<file path="src/rtl/fetch_pc_unit_if.sv">
// fetch_pc_unit_if: instruction-memory request/ready handshake between fetch stage and imem
interface fetch_pc_unit_if;
   logic        imem_req;
   logic [31:0] imem_addr;
   logic        imem_ready;
   logic [31:0] imem_rdata;
   modport master (output imem_req, imem_addr, input imem_ready, imem_rdata);
   modport slave  (input imem_req, imem_addr, output imem_ready, imem_rdata);
endinterface

</file>
<file path="src/rtl/fetch_pc_unit.sv">
// fetch_pc_unit: IF stage owning the PC, issuing imem fetches and redirecting on EX branches
module fetch_pc_unit #(
   parameter logic [31:0] RESET_PC  = 32'h0000_0000,
   parameter logic [31:0] NOP_INSTR = 32'h0000_0013
) (
   input  logic            clk,
   input  logic            reset_n,
   input  logic            stall,
   input  logic            branch_taken,
   input  logic [31:0]     branch_target,
   fetch_pc_unit_if.master imem,
   output logic            if_valid,
   output logic [31:0]     if_pc,
   output logic [31:0]     if_instr,
   output logic            flush
);
   typedef enum logic [1:0] {BOOT, FETCH, HOLD, DRAIN} state_t;
   state_t      state;
   logic        req;
   logic [31:0] pc, instr_q, buf_pc, buf_instr, pending, pc_inc, tgt;
   assign pc_inc         = pc + 32'd4;
   assign tgt            = {branch_target[31:2], 2'b00};
   assign imem.imem_req  = req;
   assign imem.imem_addr = pc;
   assign flush          = branch_taken;
   assign if_instr       = if_valid ? instr_q : NOP_INSTR;
   // fetch FSM: HOLD parks a word returned under stall, DRAIN retires a request orphaned by a branch
   always_ff @(posedge clk or negedge reset_n)
      if (!reset_n) begin
         state     <= BOOT;
         req       <= 1'b0;
         pc        <= RESET_PC;
         if_valid  <= 1'b0;
         if_pc     <= RESET_PC;
         instr_q   <= NOP_INSTR;
         buf_pc    <= RESET_PC;
         buf_instr <= NOP_INSTR;
         pending   <= RESET_PC;
      end else
         case (state)
            BOOT: begin
               state <= FETCH;
               req   <= 1'b1;
            end
            FETCH:
               if (branch_taken) begin
                  if_valid <= 1'b0;
                  if (imem.imem_ready) pc <= tgt;
                  else begin
                     pending <= tgt;
                     state   <= DRAIN;
                  end
               end else if (imem.imem_ready) begin
                  pc <= pc_inc;
                  if (stall) begin
                     buf_pc    <= pc;
                     buf_instr <= imem.imem_rdata;
                     state     <= HOLD;
                     req       <= 1'b0;
                  end else begin
                     if_pc    <= pc;
                     instr_q  <= imem.imem_rdata;
                     if_valid <= 1'b1;
                  end
               end else if (!stall) if_valid <= 1'b0;
            HOLD:
               if (branch_taken) begin
                  pc       <= tgt;
                  if_valid <= 1'b0;
                  state    <= FETCH;
                  req      <= 1'b1;
               end else if (!stall) begin
                  if_pc    <= buf_pc;
                  instr_q  <= buf_instr;
                  if_valid <= 1'b1;
                  state    <= FETCH;
                  req      <= 1'b1;
               end
            DRAIN:
               if (imem.imem_ready) begin
                  pc    <= branch_taken ? tgt : pending;
                  state <= FETCH;
               end else if (branch_taken) pending <= tgt;
            default: state <= BOOT;
         endcase
endmodule

</file>
<file path="src/flat_wrapper.sv">
// flat-port wrapper written by rule: the top's interface ports become plain ports
module fetch_pc_unit_flat 
#(
   parameter logic [31:0] RESET_PC  = 32'h0000_0000,
   parameter logic [31:0] NOP_INSTR = 32'h0000_0013
)
  (clk, reset_n, stall, branch_taken, branch_target, if_valid, if_pc, if_instr, flush, imem_imem_req, imem_imem_addr, imem_imem_ready, imem_imem_rdata);
  fetch_pc_unit_if imem_i ();
  input  logic clk;
  input  logic reset_n;
  input  logic stall;
  input  logic branch_taken;
  input  logic [31:0] branch_target;
  output logic if_valid;
  output logic [31:0] if_pc;
  output logic [31:0] if_instr;
  output logic flush;
  output wire logic [$bits(imem_i.imem_req)-1:0] imem_imem_req;
  output wire logic [$bits(imem_i.imem_addr)-1:0] imem_imem_addr;
  input wire logic [$bits(imem_i.imem_ready)-1:0] imem_imem_ready;
  input wire logic [$bits(imem_i.imem_rdata)-1:0] imem_imem_rdata;
  assign imem_imem_req = imem_i.imem_req;
  assign imem_imem_addr = imem_i.imem_addr;
  assign imem_i.imem_ready = imem_imem_ready;
  assign imem_i.imem_rdata = imem_imem_rdata;
  fetch_pc_unit #(.RESET_PC(RESET_PC), .NOP_INSTR(NOP_INSTR)) u_core (.clk(clk), .reset_n(reset_n), .stall(stall), .branch_taken(branch_taken), .branch_target(branch_target), .imem(imem_i), .if_valid(if_valid), .if_pc(if_pc), .if_instr(if_instr), .flush(flush));
endmodule
</file>
<file path="config.mk">
export PLATFORM = ihp-sg13g2
export DESIGN_NAME = fetch_pc_unit_flat
export DESIGN_NICKNAME = d
export VERILOG_FILES = /design/src/rtl/fetch_pc_unit_if.sv /design/src/rtl/fetch_pc_unit.sv /design/src/flat_wrapper.sv
export SDC_FILE = /design/constraint.sdc
export NUM_CORES = 1
export LEC_CHECK = 0
export ABC_AREA = 1
export CAP_MARGIN = 10
export CORE_ASPECT_RATIO = 0.8
export CORE_MARGIN = 20
export CORE_UTILIZATION = 57
export DETAILED_ROUTE_END_ITERATION = 10
export DONT_BUFFER_PORTS = 1
export PLACE_DENSITY = 0.75
export SLEW_MARGIN = 10
export SYNTH_ARGS = -nofsm -noshare
export SYNTH_HDL_FRONTEND = slang
export SYNTH_SLANG_ARGS = --single-unit
</file>
<file path="constraint.sdc">
create_clock -name clk -period 8 [get_ports clk]
set_clock_uncertainty 0.2 [all_clocks]
set_input_delay 0.4 -clock clk [delete_from_list [all_inputs] [get_ports clk]]
set_output_delay 0.4 -clock clk [all_outputs]
set_load 0.02 [all_outputs]
</file>
==> metrics.md, run 1 <==
| Metric | Value |
|---|---|
| H-tree levels | `5` |
| Synth warn | `1` |
| Clock sink count | `196` |
| Die height | `195 um` |
| Initial antenna violation count | `0` |
| CTS tree | `done` |
| Number of nets with antenna violations after routing | `0` |
| Via Count | `7827` |
| Synth Cell Area | `17100 sq um` |
| Crit path DAT | `3.59 ns` |
| Violated checks | `negative hold slack, max-fanout violations` |
| Core ar. | `29200 sq um` |
| Worst-path fanout max | `6` |
| Grt total ovfl | `0` |
| Leak Pwr | `733 nW` |
| Gpl congestion | `0.530` |
| Final setup violation count | `0` |
| Largest net degree at the start of global routing | `196` |
| # resized after CTS | `0` |
| Least-Margin Pin Slew | `0.578 ns` |
| CP Data Required Time | `8.05 ns` |
| WS Path Type | `flip-flop to flip-flop` |
| Unique masters post-synth | `26` |
| Area of the multi-input gates | `6120 sq um` |
| Final total power | `0.00389 W` |
| DP Wirelength | `23.9 mm` |
| Peak supply drop | `3.89 mV` |
| DRT iter0 DRCs | `454` |
| Max-fanout violation count | `1` |
| Area growth from synthesis to layout | `15.6%` |
| Setup Fix Bufs, Post-CTS | `0` |
| Post-Syn Nets | `1166` |
| Critical Path Start Type | `flip-flop` |
| N_diodes | `0` |
| Fin crit share | `44.3%` |
| Synthesis-stage register bit count | `196` |
| Port-buffer cells | `0` |
| Count of final max-slew check failures | `0` |
| Sequential area share after synthesis | `56.3%` |
| Status | `complete, but fails checks` |
| Max cap viols | `0` |
| Total CTS buffers | `49` |
| Setup TNS | `0 ns` |
| Die area | `45500 sq um` |
| Share of cells above drive strength 1 | `5.04%` |
| Register Area | `9600 sq um` |
| Via density | `6.37` |
| Tmin final | `3.54 ns` |
| Row Count | `40` |
| Final core utilization | `67.6%` |
| Num tapcells | `0` |
| GRT Overall Usage | `9.75%` |
| Final hold violation count | `28` |
| Routed WL | `33.9 mm` |
| Skew-Pair Late Insertion Delay | `0.37 ns` |
| WHS | `-0.0457 ns` |
| # DRC | `0` |
| Initial Utilization | `58.5%` |
| Clock tree buffer depth | `3` |
| Min-Delay Path Class | `input pin to async pin` |
| First-pass GRT wire length | `52.6 mm` |
| Max_slew headroom | `77.0%` |
| Fillers | `1349` |
| Vias in the first global route | `7901` |
| Fmax | `0.282 GHz` |
| Syn avg cell area | `15.6 sq um` |
| Nets@finish | `1296` |
| Die W | `233 um` |
| RSZ-0062 raised after global routing | `no` |
| CP endpoint kind | `flip-flop` |
| I/O Pins | `168` |
| Clock Pin Slew Worst Setup and Hold Paths | `0.03 ns` |
| DRT Pass-1 Iters | `4` |
| Routed WL per cell | `27.6 um` |
| Pwr Density | `197 nW/um^2` |
| Synth Instances | `1097` |
| Clk root buf | `buf_8` |
[Yosys cell counts, drive strengths merged]
cell type / instances / share of area [%]
a21oi: 239 / 13
nor2: 219 / 9.3
dfrbpq: 196 / 56
inv: 130 / 4.2
buf: 79 / 3.6
nand2: 71 / 3.0
o21ai: 53 / 2.8
a22oi: 33 / 2.1
a221oi: 25 / 2.1
xnor2: 13 / 1.1
nand3: 9 / 0.48
nor3: 8 / 0.64
mux2: 5 / 0.53
nand4: 5 / 0.32
and2: 4 / 0.21
nor2b: 4 / 0.21
and3: 1 / 0.074
dlygate4sd2: 1 / 0.085
nand3b: 1 / 0.074
or3: 1 / 0.085
[placed cells by master (no fill, tap or decap), drive strengths merged]
| master | Yosys | layout |
|---|---|---|
| nor2 | 219 | 219 |
| mux2 | 5 | 5 |
| nand4 | 5 | 5 |
| nand2 | 71 | 71 |
| and2 | 4 | 4 |
| inv | 130 | 134 |
| buf | 79 | 141 |
| nor2b | 4 | 4 |
| nand3 | 9 | 9 |
| nand3b | 1 | 1 |
| a21oi | 239 | 239 |
| o21ai | 53 | 53 |
| and3 | 1 | 1 |
| dlygate4sd3 | 0 | 67 |
| a22oi | 33 | 33 |
| dfrbpq | 196 | 196 |
| xnor2 | 13 | 13 |
| nor3 | 8 | 8 |
| a221oi | 25 | 25 |
| or3 | 1 | 1 |
[critical path, cell delays in order (launching register included)]
cell      delay, ns
dfrbpq_1       0.29
nand3_1        0.23
nor3_2         0.15
nand4_1        0.27
nor3_2         0.21
nand4_1        0.32
nor3_2         0.21
nand4_1        0.35
nor3_2         0.27
nand4_1        0.31
nor3_2         0.25
nand3_1        0.11
nand2_1        0.06
nand3_1        0.09
nand2_1        0.06
a21oi_2        0.05
[power breakdown]
| part | switching [W] | internal, W |
|---|---|---|
| combinational | 0.000494 | 0.000289 |
| clock | 0.000299 | 0.000595 |
| sequential | 0.000283 | 0.00193 |
[per-stage QoR]
| stage | area, sq um | std cells | hold WS, ns | setup WS [ns] |
|---|---|---|---|---|
| after floorplan | 17100 | 1097 | 0.0571 | 5.40 |
| after global placement | 17100 | 1109 | 0.0653 | 4.55 |
| after detailed placement | 17100 | 1109 | 0.0687 | 4.46 |
| after CTS | 19700 | 1228 | 0.000429 | 4.45 |
| after global routing | 19700 | 1229 | 0.00253 | 4.10 |
| final | 19700 | 1229 | -0.0457 | 4.46 |
[registers in the layout, indices dropped and copies added (netlist names)]
name                   count
u_core.pending            32
u_core.imem.imem_req       1
u_core.state               2
u_core.if_valid            1
u_core.if_pc              32
u_core.buf_pc             32
u_core.imem.imem_addr     32
u_core.instr_q            32
u_core.buf_instr          32
[logic make-up (layout without fill, tap and decap cells)]
| family | Yosys count | after routing | share of synthesized area [%] |
|---|---|---|---|
| AO/OA/AOI/OAI | 350 | 350 | 19.8 |
| XOR/XNOR | 13 | 13 | 1.11 |
| buffers and inverters | 210 | 342 | 7.90 |
| flip-flops | 196 | 196 | 56.3 |
| multiplexers | 5 | 5 | 0.532 |
| AND/OR/NAND/NOR | 323 | 323 | 14.4 |
[routing by layer]
metal | track usage (%) | vias up | wire [um]
Metal2 | 24.0 | 3614 | 18000
Metal4 | 0.228 | 0 | 955
Metal1 | - | 4046 | -
Metal5 | 0 | - | 0
Metal3 | 15.7 | 167 | 14900
[layout make-up]
class,instances,area share [%]
clock buffer,49,7.62
sequential,196,48.7
inverter,130,3.66
timing repair buffer,159,8.93
clock inverter,4,0.110
multi-input combinational,691,31.0
[worst paths after layout]
path,from,end,slack [ns],cells after the start
min in group clk,branch_taken,u_core.imem.imem_addr[25],0.01,2
max in group asynchronous,reset_n,u_core.instr_q[7],7.24,1
max,u_core.imem.imem_addr[2],u_core.imem.imem_addr[31],4.46,15
min reg2reg,u_core.pending[0],u_core.pending[0],0.08,1
min,reset_n,u_core.instr_q[6],-0.05,0
max reg2reg,u_core.imem.imem_addr[2],u_core.imem.imem_addr[31],4.46,15
[what timing repair did]
| item | CTS | global route |
|---|---|---|
| hold buffers | 66 | 1 |
| endpoints found under the setup margin | 0 | 0 |
| endpoints found under the hold margin | 91 | 1 |
Note: power is estimated with default switching activity, not from simulation.
==> inputs of run 2 (changes only) <==
Clock period 8 ns to 3.5 ns, I/O delays scaled along.
==> metrics.md, run 2 (synthesis results as in run 1) <==
| Metric | Value |
|---|---|
| Crit-path most repeated cell | `nor3_2 (unchanged)` |
| Row Count | `40 (unchanged)` |
| Reg2reg start | `u_core.imem.imem_addr[2] (unchanged)` |
| N_diodes | `0 (unchanged)` |
| Area growth from synthesis to layout | `17.6% (was 15.6%)` |
| Final total power | `0.00897 W (was 0.00389 W)` |
| RSZ-0062 raised after global routing | `no (unchanged)` |
| Total CTS buffers | `49 (unchanged)` |
| Pwr Density | `447 nW/um^2 (was 197 nW/um^2)` |
| CP Data Required Time | `3.55 ns (was 8.05 ns)` |
| Count of final max-slew check failures | `0 (unchanged)` |
| Grt total ovfl | `0 (unchanged)` |
| WHS | `0.0294 ns (was -0.0457 ns)` |
| Least-Margin Pin Slew | `0.802 ns (was 0.578 ns)` |
| Setup TNS | `0 ns (unchanged)` |
| Violated checks | `max-fanout violations (was negative hold slack, max-fanout violations)` |
| Number of nets with antenna violations after routing | `0 (unchanged)` |
| Fin crit share | `90.5% (was 44.3%)` |
| Die area | `45500 sq um (unchanged)` |
| WS Path Type | `flip-flop to flip-flop (unchanged)` |
| Max_slew headroom | `68.0% (was 77.0%)` |
| Commonest non-fill, non-tap cell in the layout | `a21oi_1 (unchanged)` |
| Critical Path Start Type | `flip-flop (unchanged)` |
| Crit path from | `u_core.imem.imem_addr[2] (unchanged)` |
| CP endpoint kind | `flip-flop (unchanged)` |
| DRT iter0 DRCs | `471 (was 454)` |
| Gpl congestion | `0.531 (was 0.530)` |
| Peak supply drop | `6.44 mV (was 3.89 mV)` |
| Max stage delay on crit path | `0.31 ns (was 0.35 ns)` |
| Final setup violation count | `0 (unchanged)` |
| DP Wirelength | `24.0 mm (was 23.9 mm)` |
| Skew-Pair Late Insertion Delay | `0.37 ns (about the same)` |
| Leak Pwr | `723 nW (was 733 nW)` |
| Max-fanout violation count | `3 (was 1)` |
| CP Buf/Inv Count | `1 (was 0)` |
| Nets@finish | `1320 (was 1296)` |
| Num tapcells | `0 (unchanged)` |
| GRT Overall Usage | `9.82% (was 9.75%)` |
| Max cap viols | `0 (unchanged)` |
| Routed WL per cell | `27.9 um (was 27.6 um)` |
| Final hold violation count | `0 (was 28)` |
| Routed WL | `34.9 mm (was 33.9 mm)` |
| Port-buffer cells | `0 (unchanged)` |
| Clock sink count | `196 (unchanged)` |
| Fmax | `0.316 GHz (was 0.282 GHz)` |
| Tmin final | `3.17 ns (was 3.54 ns)` |
| Die height | `195 um (unchanged)` |
| Via Count | `7940 (was 7827)` |
| Leading cell types in the layout, fill and taps excluded | `a21oi_1 (238), nor2_1 (219), dfrbpq_1 (196), inv_1 (128), buf_1 (103) (was a21oi_1 (238), nor2_1 (219), dfrbpq_1 (196), inv_1 (128), buf_1 (92))` |
| Largest net degree at the start of global routing | `197 (was 196)` |
| First-pass GRT wire length | `53.4 mm (was 52.6 mm)` |
| I/O Pins | `168 (unchanged)` |
| Core ar. | `29200 sq um (unchanged)` |
| Initial antenna violation count | `0 (unchanged)` |
| Clk root buf | `buf_8 (unchanged)` |
| Initial Utilization | `58.5% (unchanged)` |
| Status | `complete, but fails checks (unchanged)` |
| Clock Pin Slew Worst Setup and Hold Paths | `0.03 ns (about the same)` |
| Share of cells above drive strength 1 | `5.43% (was 5.04%)` |
| DRT Pass-1 Iters | `4 (unchanged)` |
| Clock tree buffer depth | `3 (unchanged)` |
| Min-Delay Path Class | `input pin to flip-flop (was input pin to async pin)` |
| Crit path DAT | `3.21 ns (was 3.59 ns)` |
| Critical Path Slowest Stage Cell | `nand4_1 (unchanged)` |
| Via density | `6.34 (was 6.37)` |
| Crit path cell chain | `nand3_1, nor3_2, nand4_1, nor3_2, nand4_1, buf_4, nor3_2, nand4_1, nor3_2, nand4_1, nor3_2, nand3_1, nand2_1, nand3_1, nand2_1, a21oi_2 (was nand3_1, nor3_2, nand4_1, nor3_2, nand4_1, nor3_2, nand4_1, nor3_2, nand4_1, nor3_2, nand3_1, nand2_1, nand3_1, nand2_1, a21oi_2)` |
| Final core utilization | `68.8% (was 67.6%)` |
| H-tree levels | `5 (unchanged)` |
| Vias in the first global route | `8098 (was 7901)` |
| Worst-path fanout max | `6 (unchanged)` |
| Die W | `233 um (unchanged)` |
| # DRC | `0 (unchanged)` |
| Kind of cell adding the most delay to the critical path | `simple AND/OR/NAND/NOR gates (unchanged)` |
| CTS tree | `done (unchanged)` |
| Placement Cell Area | `17200 sq um (was 17100 sq um)` |
| Hold wc startpoint | `imem_imem_ready` |
| Final instance area | `20100 sq um (was 19700 sq um)` |
run 2: cell count changes in the layout (fill, tap and decap cells not counted), sizes merged:
| cell | before | now |
|---|---|---|
| dlygate4sd3 | 67 | 74 |
| buf | 141 | 158 |
run 2: area by class of cell:
| cell class | instances | area [sq um] |
|---|---|---|
| inverters | 130 | 722 |
| repair buffers | 183 | 2100 |
| fillers | 1313 | 9100 |
| flip-flops and latches | 196 | 9600 |
| clock inverters | 4 | 21.8 |
| multi-input cells | 691 | 6120 |
| clock buffers | 49 | 1500 |
run 2: worst paths after layout:
check | endpoint | cells after the start | slack, ns
min in group asynchronous | u_core.pending[8] | 2 | 0.30
max in group asynchronous | u_core.if_pc[20] | 3 | 2.40
hold reg to reg | u_core.pending[0] | 1 | 0.07
setup reg to reg | u_core.imem.imem_addr[31] | 16 | 0.33
hold / removal | u_core.imem.imem_addr[31] | 3 | 0.03
setup / recovery | u_core.imem.imem_addr[31] | 16 | 0.33
run 2: power by group:
part           total, W  internal, W  switching, W
registers       0.00506      0.00440      0.000655
logic           0.00187     0.000695       0.00118
clock network   0.00204      0.00136      0.000684
run 2: what timing repair did:
item,4_1_cts,5_1_grt
setup buffers,0,3
resized for setup,0,0
setup endpoints to repair,0,4
hold buffers,73,3
hold endpoints to repair,326,159
run 2: per-stage QoR:
step,cells,worst slack (ns)
after CTS,1239,0.107
after detailed placement,1113,0.142
after global placement,1113,0.255
after global routing,1253,0.0869
final,1253,0.333
after floorplan,1097,0.898
run 2: routing by layer:
layer   vias to the layer above  GRT usage, %  wire (um)
Metal5                        -             0          0
Metal4                        0             0        715
Metal3                      125          16.2      15900
Metal2                     3722          23.9      18300
Metal1                     4093             -          -
run 2: worst reg2reg max path, delay by kind of cell (launching register included):
kind	cells	stage delay, ns
DFF	1	0.29
buffers and inverters	1	0.12
AOI/OAI and AO/OA	1	0.05
and+or+nand+nor	14	2.39
==> inputs of run 3 (changes only) <==
Settings changed: CORE_UTILIZATION 57 to 62, PLACE_DENSITY 0.75 to 0.81.
==> metrics.md, run 3 (synthesis results as in run 1) <==
| Metric | Value |
|---|---|
| CP endpoint kind | `flip-flop (unchanged)` |
| Clk root buf | `buf_8 (unchanged)` |
| H-tree levels | `5 (unchanged)` |
| CTS tree | `done (unchanged)` |
| Critical Path Start Type | `flip-flop (unchanged)` |
| Max_slew headroom | `86.3% (was 68.0%)` |
| Tmin final | `3.13 ns (was 3.17 ns)` |
| Clock Pin Slew Worst Setup and Hold Paths | `0.03 ns (about the same)` |
| Switching power | `0.00252 W (was 0.00251 W)` |
| Initial Utilization | `64.1% (was 58.5%)` |
| Routed WL | `34.7 mm (was 34.9 mm)` |
| Die height | `188 um (was 195 um)` |
| Core ar. | `26600 sq um (was 29200 sq um)` |
| Row Count | `38 (was 40)` |
| Number of nets with antenna violations after routing | `0 (unchanged)` |
| I/O Pins | `168 (unchanged)` |
| Commonest non-fill, non-tap cell in the layout | `a21oi_1 (unchanged)` |
| Dpl ws | `0.167 ns (was 0.142 ns)` |
| Final hold violation count | `0 (unchanged)` |
| First-pass GRT wire length | `53.7 mm (was 53.4 mm)` |
| Min-Delay Path Class | `input pin to flip-flop (unchanged)` |
| Clock group share of total power | `22.7% (was 22.8%)` |
| Worst-path fanout max | `6 (unchanged)` |
| Switching share of power | `28.0% (about the same)` |
| Crit path DAT | `3.17 ns (was 3.21 ns)` |
| Pwr Density | `447 nW/um^2 (about the same)` |
| N_diodes | `0 (unchanged)` |
| Initial antenna violation count | `0 (unchanged)` |
| Port-buffer cells | `0 (unchanged)` |
| Area growth from synthesis to layout | `17.5% (was 17.6%)` |
| DRT Pass-1 Iters | `4 (unchanged)` |
| Vias in the first global route | `8057 (was 8098)` |
| Nets@finish | `1322 (was 1320)` |
| Grt total ovfl | `0 (unchanged)` |
| # resized after CTS | `0 (unchanged)` |
| DP Wirelength | `23.8 mm (was 24.0 mm)` |
| Status | `complete, but fails checks (unchanged)` |
| Die W | `226 um (was 233 um)` |
| Via density | `6.40 (was 6.34)` |
| Area of the multi-input gates | `6120 sq um (unchanged)` |
| Final core utilization | `75.4% (was 68.8%)` |
| Via Count | `8028 (was 7940)` |
| Clock sink count | `196 (unchanged)` |
| RSZ-0062 raised after global routing | `no (unchanged)` |
| Register Area | `9600 sq um (unchanged)` |
| Gpl congestion | `0.540 (was 0.531)` |
| Peak supply drop | `3.83 mV (was 6.44 mV)` |
| Max-fanout violation count | `3 (unchanged)` |
| Pint | `0.00645 W (was 0.00646 W)` |
| Routed WL per cell | `27.7 um (was 27.9 um)` |
| Die area | `42500 sq um (was 45500 sq um)` |
| WS Path Type | `flip-flop to flip-flop (unchanged)` |
| Final critical-path setup slack | `0.372 ns (was 0.333 ns)` |
| Least-Margin Pin Slew | `0.345 ns (was 0.802 ns)` |
| Fin crit share | `89.4% (was 90.5%)` |
| Max cap viols | `0 (unchanged)` |
| CP Data Required Time | `3.55 ns (about the same)` |
| DRT iter0 DRCs | `493 (was 471)` |
| Setup TNS | `0 ns (unchanged)` |
| Largest net degree at the start of global routing | `197 (unchanged)` |
| Leak Pwr | `571 nW (was 723 nW)` |
| Seq pwr share | `56.4% (about the same)` |
| # DRC | `0 (unchanged)` |
| Count of final max-slew check failures | `0 (unchanged)` |
| Part of the power in combinational logic | `20.9% (about the same)` |
| GRT Overall Usage | `10.6% (was 9.82%)` |
| Share of cells above drive strength 1 | `5.26% (was 5.43%)` |
| Fillers | `1071 (was 1313)` |
| Num tapcells | `0 (unchanged)` |
| Fmax | `0.320 GHz (was 0.316 GHz)` |
| Final setup violation count | `0 (unchanged)` |
| Total CTS buffers | `49 (unchanged)` |
| Skew-Pair Late Insertion Delay | `0.37 ns (about the same)` |
| Clock tree buffer depth | `3 (unchanged)` |
| Leading cell types in the layout, fill and taps excluded | `a21oi_1 (238), nor2_1 (219), dfrbpq_1 (196), inv_1 (128), buf_1 (108) (was a21oi_1 (238), nor2_1 (219), dfrbpq_1 (196), inv_1 (128), buf_1 (103))` |
| Violated checks | `max-fanout violations (unchanged)` |
==> run 3: changes by cell type in the layout (fill, tap and decap cells not counted) <==
cell	previous run	this run
buf_8	34	33
dlygate4sd3_1	74	73
buf_1	103	108
buf_2	2	1
==> run 3: through the flow <==
step	instance area (sq um)	std cells	hold WS [ns]	power [W]
6_report	20100	1255	0.0597	0.00897
5_1_grt	20100	1255	0.0475	0.00942
4_1_cts	19900	1241	-0.242	0.00893
3_5_place_dp	17200	1116	0.0600	0.00678
3_3_place_gp	17200	1116	0.0512	0.00670
2_1_floorplan	17100	1097	0.0471	0.00623
==> run 3: cell type report <==
| cell class | instances | share of cell area, % |
|---|---|---|
| inverter | 130 | 3.60 |
| clock inverter | 4 | 0.109 |
| sequential | 196 | 47.9 |
| timing repair buffer | 185 | 10.4 |
| clock buffer | 49 | 7.50 |
| multi-input combinational | 691 | 30.5 |
==> run 3: timing repair <==
item                       CTS  global route
hold endpoints to repair   329           148
hold buffers                72             3
setup endpoints to repair    0             4
setup buffers                0             4
==> run 3: worst max-delay path, stage by stage, from the launching register on <==
cell and delay (ns):
dfrbpq_1 0.29, nand3_1 0.23, nor3_2 0.14, nand4_1 0.12, buf_4 0.11, nor3_2 0.14
nand4_1 0.21, nor3_2 0.22, nand4_1 0.19, buf_2 0.13, nor3_2 0.15, nand4_1 0.29
nor3_2 0.23, nand3_1 0.11, nand2_1 0.05, nand3_1 0.08, nand2_1 0.05, a21oi_2 0.05
==> run 3: per-layer routing <==
layer	routed length (um)	global-route usage, %
Metal4	1040	0
Metal5	0	0
Metal3	15600	17.3
Metal2	18100	25.9
==> run 3: worst paths after layout <==
| check | cells past startpoint | slack, ns | to | start |
|---|---|---|---|---|
| setup / recovery | 17 | 0.37 | u_core.imem.imem_addr[31] | u_core.imem.imem_addr[2] |
| hold / removal | 2 | 0.06 | u_core.buf_instr[0] | imem_imem_rdata[0] |
| setup reg to reg | 17 | 0.37 | u_core.imem.imem_addr[31] | u_core.imem.imem_addr[2] |
| hold reg to reg | 1 | 0.09 | u_core.pending[0] | u_core.pending[0] |
| max in group asynchronous | 3 | 2.40 | u_core.buf_instr[14] | reset_n |
| min in group asynchronous | 2 | 0.31 | u_core.pending[22] | reset_n |
==> run 3: power groups by stage <==
stage	logic [W]	registers, W	clock network, W
finish	0.00188	0.00506	0.00203
global route	0.00213	0.00515	0.00214
CTS	0.00182	0.00507	0.00204
detailed placement	0.00171	0.00507	0
global placement	0.00164	0.00506	0
floorplan	0.00134	0.00489	0
